===== config.mk =====
export PLATFORM = asap7
export DESIGN_NAME = rgb_frame_writer
export DESIGN_NICKNAME = d
export VERILOG_FILES = /design/src/rtl/rgb_frame_writer_pkg.sv /design/src/rtl/rgb_frame_writer_pixel_counter.sv /design/src/rtl/rgb_frame_writer.sv
export SDC_FILE = /design/constraint.sdc
export NUM_CORES = 1
export LEC_CHECK = 0
export BUFFER_PORTS_ARGS = -buffer_cell BUFx2_ASAP7_75t_R
export CELL_PAD_IN_SITES_DETAIL_PLACEMENT = 0
export CELL_PAD_IN_SITES_GLOBAL_PLACEMENT = 1
export CORE_MARGIN = 1.2
export CORE_UTILIZATION = 35
export CORNER = BC
export DETAILED_ROUTE_END_ITERATION = 7
export PLACE_DENSITY_LB_ADDON = 0.1
export SETUP_SLACK_MARGIN = 40.0
export SYNTH_ARGS = -nofsm -noshare
export SYNTH_HDL_FRONTEND = slang
export SYNTH_HIERARCHICAL = 1
export SYNTH_MINIMUM_KEEP_SIZE = 0
export SYNTH_SLANG_ARGS = --single-unit
export TNS_END_PERCENT = 20

===== constraint.sdc =====
# times in ps, capacitances in fF
create_clock -name clk -period 360 [get_ports clk]
set_input_delay 18 -clock clk [delete_from_list [all_inputs] [get_ports clk]]
set_output_delay 18 -clock clk [all_outputs]
set_load 0.5 [all_outputs]

===== src/rtl/rgb_frame_writer_pkg.sv =====
// Shared definitions for the RGB pipeline: frame-writer FSM states and the
// slot order of channels inside a packed {r,g,b} pixel word.
package rgb_frame_writer_pkg;

    typedef enum logic [1:0] {
        IDLE   = 2'd0,
        ACTIVE = 2'd1,
        DONE   = 2'd2
    } state_t;

    // Channel slot index within a packed pixel; slot 2 occupies the MSBs.
    localparam int unsigned SLOT_R = 2;
    localparam int unsigned SLOT_G = 1;
    localparam int unsigned SLOT_B = 0;

endpackage


===== src/rtl/rgb_frame_writer_pixel_counter.sv =====
// Row-major pixel position counter: col wraps into row, addr tracks row*COLS+col.
module pixel_counter #(
    parameter int ROWS      = 5,
    parameter int COLS      = 6,
    parameter int ADDR_BITS = 10,
    localparam int COL_BITS = (COLS > 1) ? $clog2(COLS) : 1,
    localparam int ROW_BITS = (ROWS > 1) ? $clog2(ROWS) : 1
) (
    input  logic                 clk,
    input  logic                 reset,
    input  logic                 clr,
    input  logic                 inc,
    output logic [COL_BITS-1:0]  col,
    output logic [ROW_BITS-1:0]  row,
    output logic [ADDR_BITS-1:0] addr,
    output logic                 last
);

    localparam logic [COL_BITS-1:0] COL_MAX = COL_BITS'(COLS - 1);
    localparam logic [ROW_BITS-1:0] ROW_MAX = ROW_BITS'(ROWS - 1);

    assign last = (col == COL_MAX) && (row == ROW_MAX);

    always_ff @(posedge clk or posedge reset) begin
        if (reset) begin
            col  <= '0;
            row  <= '0;
            addr <= '0;
        end else if (clr) begin
            col  <= '0;
            row  <= '0;
            addr <= '0;
        end else if (inc) begin
            if (col == COL_MAX) begin
                col <= '0;
                row <= (row == ROW_MAX) ? '0 : row + ROW_BITS'(1);
            end else begin
                col <= col + COL_BITS'(1);
            end
            addr <= last ? '0 : addr + ADDR_BITS'(1);
        end
    end

endmodule


===== src/rtl/rgb_frame_writer.sv =====
// Captures one ROWS x COLS frame of filtered RGB pixels after a start pulse and
// writes each packed pixel to the frame buffer one cycle after it is accepted.
module rgb_frame_writer
    import rgb_frame_writer_pkg::*;
#(
    parameter int WIDTH     = 8,
    parameter int ROWS      = 5,
    parameter int COLS      = 6,
    parameter int ADDR_BITS = 10
) (
    input  logic                 clk,
    input  logic                 reset,
    input  logic                 start,
    input  logic [WIDTH-1:0]     r_data_in,
    input  logic [WIDTH-1:0]     g_data_in,
    input  logic [WIDTH-1:0]     b_data_in,
    input  logic                 data_in_done,
    output logic                 mem_we,
    output logic [ADDR_BITS-1:0] mem_addr,
    output logic [3*WIDTH-1:0]   mem_wdata,
    output logic                 busy,
    output logic                 frame_done,
    output logic                 dropped
);

    localparam int COL_BITS = (COLS > 1) ? $clog2(COLS) : 1;
    localparam int ROW_BITS = (ROWS > 1) ? $clog2(ROWS) : 1;

    state_t state, state_next;

    logic                 accept;
    logic                 arm;
    logic                 last;
    logic [COL_BITS-1:0]  col;
    logic [ROW_BITS-1:0]  row;
    logic [ADDR_BITS-1:0] addr;

    assign accept = (state == ACTIVE) && data_in_done;
    assign arm    = (state == IDLE) && start;

    pixel_counter #(
        .ROWS      (ROWS),
        .COLS      (COLS),
        .ADDR_BITS (ADDR_BITS)
    ) u_pixel_counter (
        .clk   (clk),
        .reset (reset),
        .clr   (arm),
        .inc   (accept),
        .col   (col),
        .row   (row),
        .addr  (addr),
        .last  (last)
    );

    // Position is carried by addr; col/row are only needed inside the counter.
    logic unused_pos;
    assign unused_pos = ^{col, row};

    always_comb begin
        state_next = state;
        case (state)
            IDLE:    if (start) state_next = ACTIVE;
            ACTIVE:  if (accept && last) state_next = DONE;
            DONE:    state_next = IDLE;
            default: state_next = IDLE;
        endcase
    end

    always_ff @(posedge clk or posedge reset) begin
        if (reset) state <= IDLE;
        else       state <= state_next;
    end

    // Stray pixels outside ACTIVE win over the clear from an arming start.
    always_ff @(posedge clk or posedge reset) begin
        if (reset) begin
            mem_we    <= 1'b0;
            mem_addr  <= '0;
            mem_wdata <= '0;
            dropped   <= 1'b0;
        end else begin
            mem_we <= accept;
            if (accept) begin
                mem_addr                             <= addr;
                mem_wdata[SLOT_R*WIDTH +: WIDTH]     <= r_data_in;
                mem_wdata[SLOT_G*WIDTH +: WIDTH]     <= g_data_in;
                mem_wdata[SLOT_B*WIDTH +: WIDTH]     <= b_data_in;
            end
            dropped <= (dropped && !arm) || (data_in_done && (state != ACTIVE));
        end
    end

    assign busy       = (state != IDLE);
    assign frame_done = (state == DONE);

endmodule


===== asap7_excerpts/config.mk =====
# Some lines of asap7/config.mk
# The design's config.mk overrides what is set with ?=.
export DONT_USE_CELLS          = *x1p*_ASAP7* *xp*_ASAP7*
export DONT_USE_CELLS          += SDF* ICG*
export IO_PLACER_H             ?= M4
export IO_PLACER_V             ?= M5
export PLACE_DENSITY ?= 0.60
export MIN_ROUTING_LAYER       ?= M2
export MIN_CLK_ROUTING_LAYER   ?= M4
export MAX_ROUTING_LAYER       ?= M7

===== asap7_excerpts/tech.lef =====
# Some lines of asap7/lef/asap7_tech_1x_201209.lef
LAYER M2
  TYPE ROUTING ;
  DIRECTION HORIZONTAL ;
  WIDTH 0.018 ;
  PITCH 0.045 0.036 ;
END M2
LAYER M3
  TYPE ROUTING ;
  DIRECTION VERTICAL ;
  PITCH 0.036 ;
  WIDTH 0.018 ;
END M3
LAYER M4
  TYPE ROUTING ;
  DIRECTION HORIZONTAL ;
  PITCH 0.048 ;
  WIDTH 0.024 ;
END M4
LAYER M5
  TYPE ROUTING ;
  DIRECTION VERTICAL ;
  PITCH 0.048 ;
  WIDTH 0.024 ;
END M5
LAYER M6
  TYPE ROUTING ;
  DIRECTION HORIZONTAL ;
  PITCH 0.064 ;
  WIDTH 0.032 ;
END M6
LAYER M7
  TYPE ROUTING ;
  DIRECTION VERTICAL ;
  PITCH 0.064 ;
  WIDTH 0.032 ;
  TYPE ROUTING ;
  DIRECTION VERTICAL ;
END M7
# Some lines of asap7/lef/asap7sc7p5t_28_R_1x_220121a.lef
SITE asap7sc7p5t
  CLASS CORE ;
  SIZE 0.054 BY 0.270 ;
END asap7sc7p5t

===== asap7_excerpts/setRC.tcl =====
# Some lines of asap7/setRC.tcl
# kohm/um and fF/um, for estimates until the routed wires are extracted.
set_layer_rc -layer M2 -resistance 4.62311E-02 -capacitance 1.84542E-01
set_layer_rc -layer M3 -resistance 3.63251E-02 -capacitance 1.53955E-01
set_layer_rc -layer M4 -resistance 2.03083E-02 -capacitance 1.89434E-01
set_layer_rc -layer M5 -resistance 1.93005E-02 -capacitance 1.71593E-01
set_layer_rc -layer M6 -resistance 1.18619E-02 -capacitance 1.76146E-01
set_layer_rc -layer M7 -resistance 1.25311E-02 -capacitance 1.47030E-01
set_wire_rc -signal -resistance 3.23151E-02 -capacitance 1.73323E-01
set_wire_rc -clock -resistance 5.13971E-02 -capacitance 1.44549E-01

===== asap7_excerpts/cells.lib =====
/* An excerpt, not the whole library; the values are those that the flow read. Cells: for some kinds
   of gate, the type with the most instances after synthesis of the first run. It also covers part
   of the worst setup path after layout of the first run. Delay tables are given for some arcs of
   that path. Further tables are examples, with their first few index points only. All files have
   the units and conditions of the first. Other cells, attributes and tables are omitted. */
/* asap7/lib/NLDM/asap7sc7p5t_AO_RVT_FF_nldm_211120.lib.gz */
library (asap7sc7p5t_AO_RVT_FF_nldm_211120) {
  delay_model : table_lookup;
  capacitive_load_unit (1,ff);
  leakage_power_unit : "1pW";
  time_unit : "1ps";
  voltage_unit : "1V";
  nom_temperature : 0;
  nom_voltage : 0.77;
  operating_conditions (PVT_0P77V_0C) {
    process : 1;
    temperature : 0;
    voltage : 0.77;
  }
  cell (AOI21x1_ASAP7_75t_R) {
    area : 0.11664;
    leakage_power () {
      value : 80.7926;
    }
    pin (Y) {
      direction : output;
      function : "(!A1 * !B) + (!A2 * !B)";
    }
    pin (A1) {
      direction : input;
      capacitance : 1.23979;
      rise_capacitance : 1.22328;
      fall_capacitance : 1.23979;
    }
    pin (A2) {
      direction : input;
      capacitance : 1.08977;
      rise_capacitance : 1.08884;
      fall_capacitance : 1.08977;
    }
    pin (B) {
      direction : input;
      capacitance : 1.24162;
      rise_capacitance : 1.24162;
      fall_capacitance : 1.23913;
    }
  }
}
/* asap7/lib/NLDM/asap7sc7p5t_INVBUF_RVT_FF_nldm_220122.lib.gz */
library (asap7sc7p5t_INVBUF_RVT_FF_nldm_211120) {
  lu_table_template (delay_template_7x7_x1) {
    variable_1 : input_net_transition;
    variable_2 : total_output_net_capacitance;
  }
  cell (INVx1_ASAP7_75t_R) {
    area : 0.04374;
    leakage_power () {
      value : 32.6162;
    }
    pin (Y) {
      direction : output;
      function : "!A";
      timing () {
        related_pin : "A";
        timing_sense : negative_unate;
        timing_type : combinational;
        cell_fall (delay_template_7x7_x1) {
          index_1 ("5, 10, 20, 40, 80, 160, 320");
          index_2 ("0.72, 1.44, 2.88, 5.76, 11.52, 23.04, 46.08");
          values ( \
            "4.69356, 6.37879, 9.72935, 16.3992, 29.7051, 56.2699, 109.458", \
            "5.91043, 7.93671, 11.3697, 17.9746, 31.2557, 57.8164, 110.967", \
            "7.4414, 10.1602, 14.3589, 21.2492, 34.4354, 61.0358, 114.182", \
            "9.35102, 13.0167, 18.6943, 27.2499, 40.9069, 67.4718, 120.526", \
            "11.6061, 16.525, 24.021, 35.6269, 53.035, 80.1167, 133.667", \
            "14.0438, 20.6049, 30.6629, 45.8437, 69.4384, 104.651, 159.314", \
            "15.9662, 24.7547, 38.2493, 58.9832, 90.5531, 137.12, 207.424" \
          );
        }
      }
    }
    pin (A) {
      direction : input;
      capacitance : 0.683716;
      rise_capacitance : 0.683678;
      fall_capacitance : 0.683716;
    }
  }
}
/* asap7/lib/NLDM/asap7sc7p5t_SIMPLE_RVT_FF_nldm_211120.lib.gz */
library (asap7sc7p5t_SIMPLE_RVT_FF_nldm_250407) {
  lu_table_template (delay_template_7x7) {
    variable_1 : input_net_transition;
    variable_2 : total_output_net_capacitance;
  }
  cell (AND4x1_ASAP7_75t_R) {
    area : 0.10206;
    cell_leakage_power : 60.849;
    leakage_power () {
      value : 60.849;
    }
    pin (Y) {
      direction : output;
      function : "(A * B * C * D)";
    }
    pin (A) {
      direction : input;
      capacitance : 0.65759;
      rise_capacitance : 0.656388;
      fall_capacitance : 0.65759;
    }
    pin (B) {
      direction : input;
      capacitance : 0.613859;
      rise_capacitance : 0.613859;
      fall_capacitance : 0.603316;
    }
    pin (C) {
      direction : input;
      capacitance : 0.612111;
      rise_capacitance : 0.612111;
      fall_capacitance : 0.600632;
    }
    pin (D) {
      direction : input;
      capacitance : 0.630056;
      rise_capacitance : 0.630056;
      fall_capacitance : 0.617848;
    }
  }
  cell (OR3x1_ASAP7_75t_R) {
    area : 0.08748;
    pin (Y) {
      direction : output;
      function : "(A) + (B) + (C)";
      timing () {
        related_pin : "A";
        timing_sense : positive_unate;
        timing_type : combinational;
        cell_fall (delay_template_7x7) {
          index_1 ("5, 10, 20, 40, 80, 160, 320");
          index_2 ("0.72, 1.44, 2.88, 5.76, 11.52, 23.04, 46.08");
          values ( \
            "17.9991, 20.5635, 24.8166, 32.2026, 45.8747, 72.5993, 125.823", \
            "19.2306, 21.7854, 26.045, 33.4353, 47.1098, 73.841, 127.065", \
            "22.079, 24.6317, 28.8915, 36.2849, 49.9621, 76.7037, 129.928", \
            "26.5332, 29.1725, 33.542, 41.0852, 54.8386, 81.5859, 134.822", \
            "33.1559, 35.8486, 40.2492, 47.8224, 61.7935, 88.764, 142.04", \
            "43.2044, 46.103, 50.6897, 58.3465, 72.2511, 99.2284, 152.798", \
            "59.3552, 62.4705, 67.4788, 75.4555, 89.3861, 116.242, 169.615" \
          );
        }
      }
    }
    pin (A) {
      direction : input;
      capacitance : 0.653695;
      rise_capacitance : 0.653695;
      fall_capacitance : 0.652467;
    }
    pin (B) {
      direction : input;
      capacitance : 0.613187;
      rise_capacitance : 0.60146;
      fall_capacitance : 0.613187;
    }
    pin (C) {
      direction : input;
      capacitance : 0.646268;
      rise_capacitance : 0.633163;
      fall_capacitance : 0.646268;
    }
  }
}
/* asap7/lib/NLDM/asap7sc7p5t_SEQ_RVT_FF_nldm_220123.lib */
library (asap7sc7p5t_SEQ_RVT_FF_nldm_220123) {
  power_lut_template (passive_power_template_7x1) {
    variable_1 : input_transition_time;
  }
  cell (DFFASRHQNx1_ASAP7_75t_R) {
    area : 0.37908;
    leakage_power () {
      value : 190.671;
    }
    pin (QN) {
      direction : output;
      function : "IQN";
    }
    pin (CLK) {
      direction : input;
      capacitance : 0.503152;
      rise_capacitance : 0.503152;
      fall_capacitance : 0.502958;
      internal_power () {
        when : "(!D * !RESETN * !SETN * !QN)";
        rise_power (passive_power_template_7x1) {
          index_1 ("5, 10, 20");
          values ( \
            "0.3345, 0.32966, 0.324972" \
          );
        }
      }
    }
    pin (D) {
      direction : input;
      capacitance : 0.623429;
      rise_capacitance : 0.623429;
      fall_capacitance : 0.620511;
    }
    pin (RESETN) {
      direction : input;
      capacitance : 0.802909;
      rise_capacitance : 0.802909;
      fall_capacitance : 0.800303;
    }
    pin (SETN) {
      direction : input;
      capacitance : 1.16446;
      rise_capacitance : 1.16211;
      fall_capacitance : 1.16446;
    }
    ff (IQN,IQNN) {
      clear : "!SETN";
      clocked_on : "CLK";
      next_state : "!D";
      preset : "!RESETN";
    }
  }
}

* Use of the excerpt's cells after synthesis of the first run *
cells by type
  cell                           count  area of all instances (um^2)
  INVx1                          93     4.068
  DFFASRHQNx1                    54     20.470
  AOI21x1                        38     4.432
  AND4x1                         37     3.776
  OR3x1                          5      0.437
  types not in the excerpt (25)  81     8.267
  total                          308    41.451

* Cell delays on the worst setup path of the routed design of the first run *
With extracted wires. A load is pins plus wire; the timer also models wire resistance, so a delay can differ from the table's value at that load.

start of the path
  path type = register to register
  clock arrival at the launching flip-flop = 44.2 ps

arcs
  cell         pins       transitions   input wire delay (ps)  input slew (ps)  fanout  load (fF)  cell delay (ps)  arrival at the output (ps)
  DFFASRHQNx1  CLK -> QN  rise -> rise  0.0                    22.0             9       6.68       63.0             107.2
  INVx1        A -> Y     rise -> fall  0.6                    50.4             2       1.52       14.2             122.0
  OR3x1        A -> Y     fall -> fall  0.1                    18.2             2       1.53       24.3             146.4
  INVx1        A -> Y     fall -> rise  0.1                    13.4             11      9.56       30.0             176.5
  NOR2x1       B -> Y     rise -> fall  1.8                    62.7             5       3.33       24.7             203.1
  OR5x1        D -> Y     fall -> fall  0.4                    33.6             4       3.72       46.1             249.6
  OR5x1        E -> Y     fall -> fall  0.5                    28.2             1       0.69       34.6             284.7
  AND3x2       C -> Y     fall -> fall  0.1                    11.3             1       0.75       14.2             299.0

at the end point
  arrival = 299.1 ps
  required time = 401.4 ps
  path slack = 102.4 ps

==> qor.yml, run 1 <==
vdd_drop_max_mv: 5.55
area_growth_pct: 22.6
relSlewSlack_pct: 66.2
grt_pass1_vias: 2960
cp-end-kind: "flop"
syn_area_per_cell_um2: 0.135
initial_core_util_pct: 36.4
die_w_um: 13.3
status: "finished, final reports clean"
n_antenna_cell: 0
fin_skew_ps: 3.80
numCtsBuffers: 5
grt_overflow_total: 0
clkTransAtPathRegs_ps: 22
cp.arrival_ps: 299
rows: 39
cts-htree-levels: 2
setup-tns-final_ps: 0
io_buffers: 65
worst_pin_slew_ps: 108
crit_buf_inv: 2
vias: 3054
holdPathStages: 4
place_area_um2: 48.9
whs_endpoint: "mem_wdata[14]"
cpPeakStageDelay_ps: 63
reg2reg_to: "u_pixel_counter/addr[9]"
crit_fanout: 11
syn_inst: 307
cp_slowest_cell: "DFFASRHQNx1"
mostFrequentLayoutCell: "INVx1"
preCtsSetupSlack_ps: 107
grt_start_max_net_pins: 38
grt_pass1_wl_um: 1410
postRouteAntennaNets: 0
r2r_slack_ps: 102
cp-start-kind: "flop"
timing.rr.start: "state[1]"
cts_sinks: 54
p_per_area_mw_per_mm2: 18900
drt_pass1_iterations: 3
post-route-min-period_ps: 258
hold_viol: 0
cts_setup_buffers: 0
max_freq_mhz: 3880
via_per_inst: 6.01
die_h_um: 13.3
max_cap_viol_count: 0
place_congestion: 0.511
rsz0062_at_grt: "no"
crit_family: "simple AND/OR/NAND/NOR gates"
hp-start: "g_data_in[6]"
crit_type: "flop to flop"
drc: 0
clock_latency_ps: 45
crit_required_ps: 401
report.final.slew_viol_count: 0
syn_area_um2: 41.4
drtIter0Drc: 71
layout_common_cells: "92 x INVx1, 77 x BUFx2, 54 x DFFASRHQNx1, 54 x TIEHIx1, 38 x AOI21x1"
wirelength_um: 859
crit_chain: "INVx1, OR3x1, INVx1, NOR2x1, OR5x1, OR5x1, AND3x2"
hp-class: "primary input to flop"
ioPinCount: 66
cts_tree: "built"
grt_usage_pct: 6.01
wl_per_cell_um: 1.69
coreArea_um2: 114
p_leak_nw: 23.0
setup_slack_ps: 102
ys_warn_count: 33
stdcell_area_um2: 50.8
dieArea_um2: 176
cts_buffer_depth: 2
post-dp-hpwl_um: 599
finalSetupViolCount: 0
root_buffer: "BUFx4"
fin_nets: 457
rr_worst_depth: 7
finalCritPeriodShare_pct: 71.6
drive_above_1_share_pct: 26.3
==> where the power goes <==
part / leakage [nW] / total [mW] / switching [mW] / internal [mW]
clock: 0.826 / 0.140 / 0.0734 / 0.0666
sequential: 6.37 / 0.434 / 0.0917 / 0.342
combinational: 15.8 / 0.385 / 0.190 / 0.195
==> metal layers <==
metal | GRT usage [%] | wire [um]
M2 | 13.9 | 354
M3 | 11.7 | 407
M4 | 1.60 | 56
M5 | 2.12 | 40
M6 | 0 | 0
M7 | 0 | 0
==> how the worst max path moves through the flow <==
stage                        start                 endpoint  depth (start not counted)
after detailed placement  state[1]  u_pixel_counter/addr[9]                          7
after CTS                 state[1]  u_pixel_counter/addr[9]                          7
after floorplan           state[0]  u_pixel_counter/addr[9]                          8
final                     state[1]  u_pixel_counter/addr[9]                          7
after global routing      state[1]  u_pixel_counter/addr[9]                          7
after global placement    state[1]  u_pixel_counter/addr[9]                          7
==> per-stage QoR <==
stage | util [%] | power [mW] | hold slack [ps] | std cells
after floorplan | - | 0.742 | 25.0 | 359
after global placement | 43.0 | 0.827 | 35.0 | 488
after detailed placement | 43.0 | 0.829 | 35.5 | 488
after CTS | 44.6 | 0.968 | 0.0287 | 507
after global routing | 44.7 | 1.00 | 0.241 | 508
final | 44.7 | 0.959 | 0.910 | 508
==> worst register-to-register path, stage delays in order, from the launching register on <==
cell,delay (ps)
DFFASRHQNx1,63
INVx1,15
OR3x1,24
INVx1,30
NOR2x1,27
OR5x1,47
OR5x1,35
AND3x2,14
==> cell type report <==
type,count,area [um^2]
multi-input cells,139,14.5
well taps,78,2.27
clock inverters,1,0.0875
clock buffers,7,0.919
tie cells,54,2.36
inverters,94,4.17
fillers,628,62.9
repair buffers,81,5.96
flip-flops and latches,54,20.5
==> flip-flops by register name, indices dropped and copies added, names as in the netlist <==
signal / count
mem_wdata: 24
mem_we: 1
mem_addr: 10
dropped: 1
u_pixel_counter/col: 3
u_pixel_counter/row: 3
u_pixel_counter/addr: 10
state: 2
==> repair_timing <==
action	in CTS	in global routing
hold buffers	11	1
setup endpoints to repair	0	0
gates resized for setup	0	0
endpoints found under the hold margin	39	1
No activity file was read; power rests on OpenSTA's default activity.
==> run 2, diff against run 1 <==
Settings changed: ABC_AREA from default to 1.
Clock period 360 ps to 250 ps, I/O delays scaled along.
==> run 2 against run 1 <==
Compared with the run above:
- cell count increased by 16%
- routed wire length increased by 14%
- synthesized cell count increased by 6.2%
- maximum frequency increased by 25%
- critical path depth decreased by 1
==> qor.yml, run 2 <==
status: "finished, final reports clean"  # unchanged
yosys-top-cells-count: "55 x INVx1, 54 x DFFASRHQNx1, 40 x OAI21x1, 38 x NAND2x1, 37 x NAND3x1"
crit_fanout: 8  # was 11
clkTransAtPathRegs_ps: 22  # about the same
wl_m4_um: 59  # was 56 um
vias: 3360  # was 3054
wl_per_cell_um: 1.67  # was 1.69 um
fill_cells: 740  # was 628
m2_length_um: 408  # was 354 um
dieArea_um2: 202  # was 176 um^2
setup-tns-final_ps: 0  # unchanged
io_buffers: 65  # unchanged
timing.rr.start: "state[0]"  # was state[1]
mostFrequentLayoutCell: "BUFx2"  # was INVx1
synth.area.top_cells: "DFFASRHQNx1 42%, NAND3x1 12%, OAI21x1 9.6%"
p_leak_nw: 30.2  # was 23.0 nW
hp-class: "primary input to asynchronous set/reset pin"  # was primary input to flop
synthArstFlopShare_pct: 100
cp-end-kind: "flop"  # unchanged
cts_tree: "built"  # unchanged
syn_area_per_cell_um2: 0.149  # was 0.135 um^2
max_cap_viol_count: 0  # unchanged
layout_common_cells: "119 x BUFx2, 55 x INVx1, 54 x DFFASRHQNx1, 54 x TIEHIx1, 40 x OAI21x1"  # was 92 x INVx1, 77 x BUFx2, 54 x DFFASRHQNx1, 54 x TIEHIx1, 38 x AOI21x1
cp.arrival_ps: 239  # was 299 ps
numCtsBuffers: 5  # unchanged
startpoint: "state[0]"  # was state[1]
seqCellArea_um2: 20.5  # unchanged
report.final.slew_viol_count: 0  # unchanged
synth_ff_type: "DFFASRHQNx1"
drt_pass1_iterations: 3  # unchanged
crit_type: "flop to flop"  # unchanged
yosysUniqueCellTypes: 29
grt_pass1_vias: 3221  # was 2960
synth-seq-cells: 54
relSlewSlack_pct: 55.9  # was 66.2%
fin_skew_ps: 3.05  # was 3.80 ps
area_growth_pct: 27.7  # was 22.6%
die_h_um: 14.2  # was 13.3 um
root_buffer: "BUFx4"  # unchanged
finalNonFillerCells: 589  # was 508
power_mw: 1.38  # was 959 uW
crit_required_ps: 283  # was 401 ps
cts_sinks: 54  # unchanged
cp-start-kind: "flop"  # unchanged
reg_top3: "mem_wdata (24), mem_addr (10), u_pixel_counter/addr (10)"  # unchanged
ioPinCount: 66  # unchanged
grt_pass1_wl_um: 1580  # was 1410 um
drc: 0  # unchanged
hold_viol: 0  # unchanged
rows: 43  # was 39
cts-htree-levels: 2  # unchanged
fin_hold_ws_ps: 2.54  # was 0.910 ps
multiInputGateArea_um2: 23.1  # was 14.5 um^2
synth_area_leader_cell: "DFFASRHQNx1"
stdcell_area_um2: 62.2  # was 50.8 um^2
ys_warn_count: 33  # unchanged
grt_usage_pct: 6.25  # was 6.01%
max_freq_mhz: 4870  # was 3880 MHz
finalCritPeriodShare_pct: 82.2  # was 71.6%
syn_area_um2: 48.7  # was 41.4 um^2
n_antenna_cell: 0  # unchanged
wl_m3_um: 468  # was 407 um
place_congestion: 0.534  # was 0.511
p_per_area_mw_per_mm2: 22200  # was 18900 mW/mm^2
initial_core_util_pct: 35.8  # was 36.4%
post-dp-hpwl_um: 681  # was 599 um
placed_cells: 521  # was 488
coreArea_um2: 136  # was 114 um^2
rsz0062_at_grt: "yes"  # was no
synth_most_common_cell: "INVx1"
clock_latency_ps: 45  # about the same
worst_pin_slew_ps: 141  # was 108 ps
grt_start_max_net_pins: 37  # was 38
drtIter0Drc: 56  # was 71
finalSetupViolCount: 0  # unchanged
vdd_drop_max_mv: 4.95  # was 5.55 mV
largest_reg_flops: 24  # unchanged
wirelength_um: 982  # was 859 um
drive_above_1_share_pct: 37.0  # was 26.3%
fin_nets: 530  # was 457
synth_top_area_share_pct: 42.0
grt_overflow_total: 0  # unchanged
ys_seq_area_share_pct: 42.0
syn_inst: 326  # was 307
post-route-min-period_ps: 205  # was 258 ps
place_area_um2: 56.7  # was 48.9 um^2
regMostFlops: "mem_wdata"  # unchanged
die_w_um: 14.2  # was 13.3 um
via_per_inst: 5.70  # was 6.01
cts_buffer_depth: 2  # unchanged
postRouteAntennaNets: 0  # unchanged
==> run 2: path summary, 6_finish.rpt <==
kind | to | slack [ps] | cells past startpoint
max in group asynchronous | mem_addr[4] | 177 | 5
worst max-delay path | u_pixel_counter/addr[2] | 45 | 6
min in group clk | mem_wdata[19] | 4 | 5
worst max register to register | u_pixel_counter/addr[2] | 45 | 6
worst min-delay path | u_pixel_counter/col[1] | 3 | 3
worst min register to register | dropped | 39 | 1
==> run 2: layer usage <==
| metal | vias up | global-route usage [%] | share of wire [%] |
|---|---|---|---|
| M1 | 1307 | - | - |
| M4 | 46 | 1.92 | 6.0 |
| M2 | 1880 | 14.1 | 42 |
| M5 | 0 | 2.17 | 4.7 |
| M6 | 0 | 0 | 0 |
| M3 | 127 | 12.4 | 48 |
| M7 | - | 0 | 0 |
==> run 2: cells by family after synthesis <==
group	after synthesis	share of synthesized area, %
and+or+nand+nor	133	33.5
DFF	54	42.0
buffers and inverters	78	10.7
AOI/OAI and AO/OA	59	13.6
other	2	0.180
==> run 2: timing repair <==
action                                  in CTS  in global routing
endpoints found under the setup margin       9                  3
pin swaps                                    1                  3
hold endpoints to repair                    52                  1
hold buffers                                53                  1
resized for setup                            1                  1
setup buffers                                2                  4
==> run 2: worst max-delay path, stage by stage (launching register included) <==
cell	delay, ps
DFFASRHQNx1	57
NAND2x1	28
NOR2x2	22
NOR2x2	23
INVx6	14
NAND2x2	21
AND3x2	24
==> run 2: cell type report <==
| class | instances | area share [%] |
|---|---|---|
| Tie cell | 54 | 3.80 |
| Sequential cell | 54 | 32.9 |
| Tap cell | 86 | 4.03 |
| Timing Repair Buffer | 131 | 15.7 |
| Clock buffer | 7 | 1.48 |
| Inverter | 64 | 4.87 |
| Clock inverter | 1 | 0.141 |
| Multi-Input combinational cell | 192 | 37.1 |
==> run 2: power breakdown <==
part	leakage (nW)	total, mW	switching (mW)	internal [mW]
clock network	0.826	0.204	0.108	0.0959
registers	6.10	0.528	0.0935	0.434
logic	23.2	0.651	0.383	0.267
total	30.2	1.38	0.585	0.798
==> run 2: per-stage QoR <==
step                worst slack, ps  util [%]
floorplan                      24.9         -
global placement               38.8      41.7
detailed placement             36.5      41.7
CTS                            46.3      45.4
global route                   38.5      45.7
finish                         44.6      45.7
==> run 3, diff against run 2 <==
Clock period 250 ps to 180 ps, I/O delays scaled along.
==> run 3 against run 2 <==
Compared with the run above:
- the run now ends with negative hold slack, negative setup slack unresolved
- combinational power up 98%
- via count grew 7.3%
- register-to-register slack got worse by 48 ps
- setup slack worse by 48 ps
- critical path type unchanged
- largest cell class unchanged
- largest power group unchanged
==> qor.yml, run 3 (same netlist as run 2, synthesis figures left out) <==
cpPeakStageDelay_ps: 53  # was 57 ps
vias: 3604  # was 3360
crit_family: "simple AND/OR/NAND/NOR gates"  # unchanged
drive_above_1_share_pct: 50.5  # was 37.0%
grt_start_max_net_pins: 37  # unchanged
hold_viol: 2  # was 0
max_freq_mhz: 5450  # was 4870 MHz
numCtsBuffers: 5  # unchanged
startpoint: "state[0]"  # unchanged
wirelength_um: 1080  # was 982 um
clkTransAtPathRegs_ps: 21  # was 22 ps
finalCritPeriodShare_pct: 102  # was 82.2%
grt_usage_pct: 6.68  # was 6.25%
worst_pin_slew_ps: 123  # was 141 ps
n_antenna_cell: 0  # unchanged
cp_slowest_cell: "DFFASRHQNx1"  # unchanged
postRouteAntennaNets: 0  # unchanged
grt_pass1_wl_um: 1690  # was 1580 um
fin_skew_ps: 3.13  # was 3.05 ps
cts_sinks: 54  # unchanged
post-dp-hpwl_um: 685  # was 681 um
crit_chain: "NAND2x1, NOR2x2, NOR2x2, INVx6, BUFx6f, NAND3x2, OAI21x1, NAND2x1, NOR2x1"  # was NAND2x1, NOR2x2, NOR2x2, INVx6, NAND2x2, AND3x2
preCtsSetupSlack_ps: -7.07  # was 36.5 ps
grt_pass1_vias: 3516  # was 3221
max_cap_viol_count: 0  # unchanged
cp-end-kind: "flop"  # unchanged
reg2reg_to: "u_pixel_counter/addr[5]"  # was u_pixel_counter/addr[2]
coreArea_um2: 136  # unchanged
cp-start-kind: "flop"  # unchanged
ioPinCount: 66  # unchanged
crit_buf_inv: 2  # was 1
cp.arrival_ps: 225  # was 239 ps
layout_common_cells: "139 x BUFx2, 54 x INVx1, 54 x DFFASRHQNx1, 54 x TIEHIx1, 40 x OAI21x1"  # was 119 x BUFx2, 55 x INVx1, 54 x DFFASRHQNx1, 54 x TIEHIx1, 40 x OAI21x1
dieArea_um2: 202  # unchanged
cts_buffer_depth: 2  # unchanged
io_buffers: 65  # unchanged
fin_nets: 589  # was 530
place_area_um2: 57.9  # was 56.7 um^2
via_per_inst: 5.56  # was 5.70
report.final.slew_viol_count: 0  # unchanged
fill_cells: 725  # was 740
area_growth_pct: 52.7  # was 27.7%
rr_worst_depth: 9  # was 6
stdcell_area_um2: 74.4  # was 62.2 um^2
initial_core_util_pct: 35.8  # unchanged
die_w_um: 14.2  # unchanged
setup-tns-final_ps: -21.0  # was 0 ps
hp-class: "primary input to asynchronous set/reset pin"  # unchanged
finalSetupViolCount: 10  # was 0
root_buffer: "BUFx4"  # unchanged
cts_tree: "built"  # unchanged
drt_pass1_iterations: 3  # unchanged
crit_required_ps: 221  # was 283 ps
crit_fanout: 6  # was 8
crit_type: "flop to flop"  # unchanged
p_per_area_mw_per_mm2: 30300  # was 22200 mW/mm^2
reg_top3: "mem_wdata (24), mem_addr (10), u_pixel_counter/addr (10)"  # unchanged
fin_hold_ws_ps: -1.34  # was 2.54 ps
failed_checks: "negative hold slack, negative setup slack"
crit_path_end: "u_pixel_counter/addr[5]"  # was u_pixel_counter/addr[2]
drtIter0Drc: 36  # was 56
place_congestion: 0.529  # was 0.534
grt_overflow_total: 0  # unchanged
vdd_drop_max_mv: 7.70  # was 4.95 mV
largest_reg_flops: 24  # unchanged
r2r_slack_ps: -3  # was 45 ps
rows: 43  # unchanged
timing.rr.start: "state[0]"  # unchanged
rsz0062_at_grt: "yes"  # unchanged
clock_latency_ps: 46  # was 45 ps
p_leak_nw: 44.4  # was 30.2 nW
status: "finished with violations"  # was finished, final reports clean
wl_per_cell_um: 1.67  # about the same
drc: 0  # unchanged
power_mw: 2.25  # was 1.38 mW
setup_slack_ps: -3.46  # was 44.6 ps
regMostFlops: "mem_wdata"  # unchanged
mostFrequentLayoutCell: "BUFx2"  # unchanged
post-route-min-period_ps: 183  # was 205 ps
die_h_um: 14.2  # unchanged
relSlewSlack_pct: 61.7  # was 55.9%
cp_num_cells: 9  # was 6
cts-htree-levels: 2  # unchanged
run 3: layout make-up:
cell class / count / area (um^2) / area share (%)
repair buffers: 190 / 17.2 / 23.2
multi-input cells: 192 / 27.9 / 37.5
clock inverters: 2 / 0.146 / 0.196
flip-flops and latches: 54 / 20.5 / 27.5
clock buffers: 6 / 0.685 / 0.921
tie cells: 54 / 2.36 / 3.18
inverters: 64 / 3.06 / 4.12
well taps: 86 / 2.51 / 3.37
run 3: worst min path at each step:
stage | from | endpoint | slack (ps) | cells after the start
2_1_floorplan | g_data_in[3] | mem_wdata[11] | 12 | 2
3_3_place_gp | reset | mem_wdata[6] | 24 | 2
3_5_place_dp | reset | mem_wdata[6] | 24 | 2
4_1_cts | reset | u_pixel_counter/addr[1] | 1 | 3
5_1_grt | reset | u_pixel_counter/row[1] | 1 | 3
6_report | reset | u_pixel_counter/row[1] | -1 | 3
run 3: metal layers:
layer,track usage (%),wire length (um)
M6,0,0
M7,0,0
M2,14.1,407
M3,14.3,564
M4,2.02,69
M5,2.05,42
run 3: repair_timing:
item | in CTS | in global routing
endpoints found under the setup margin | 55 | 55
hold buffers | 76 | 0
setup buffers | 3 | 24
pin swaps | 79 | 78
hold endpoints to repair | 50 | 0
gates cloned | 0 | 2
resized for setup | 49 | 44
run 3: where the power goes:
| group | internal [mW] | switching (mW) | total [mW] |
|---|---|---|---|
| sequential | 0.603 | 0.114 | 0.718 |
| combinational | 0.603 | 0.685 | 1.29 |
| clock | 0.0983 | 0.151 | 0.250 |
run 3: worst min-delay path, stage by stage:
cell,delay [ps]
BUFx2,10
BUFx2,13
INVx1,41
run 3: stage by stage:
stage / utilization [%] / hold WS, ps / cells
floorplan: - / 12.3 / 378
global placement: 42.6 / 24.3 / 534
detailed placement: 42.6 / 24.2 / 534
CTS: 50.7 / 0.984 / 621
global route: 54.7 / 1.08 / 648
finish: 54.7 / -1.34 / 648
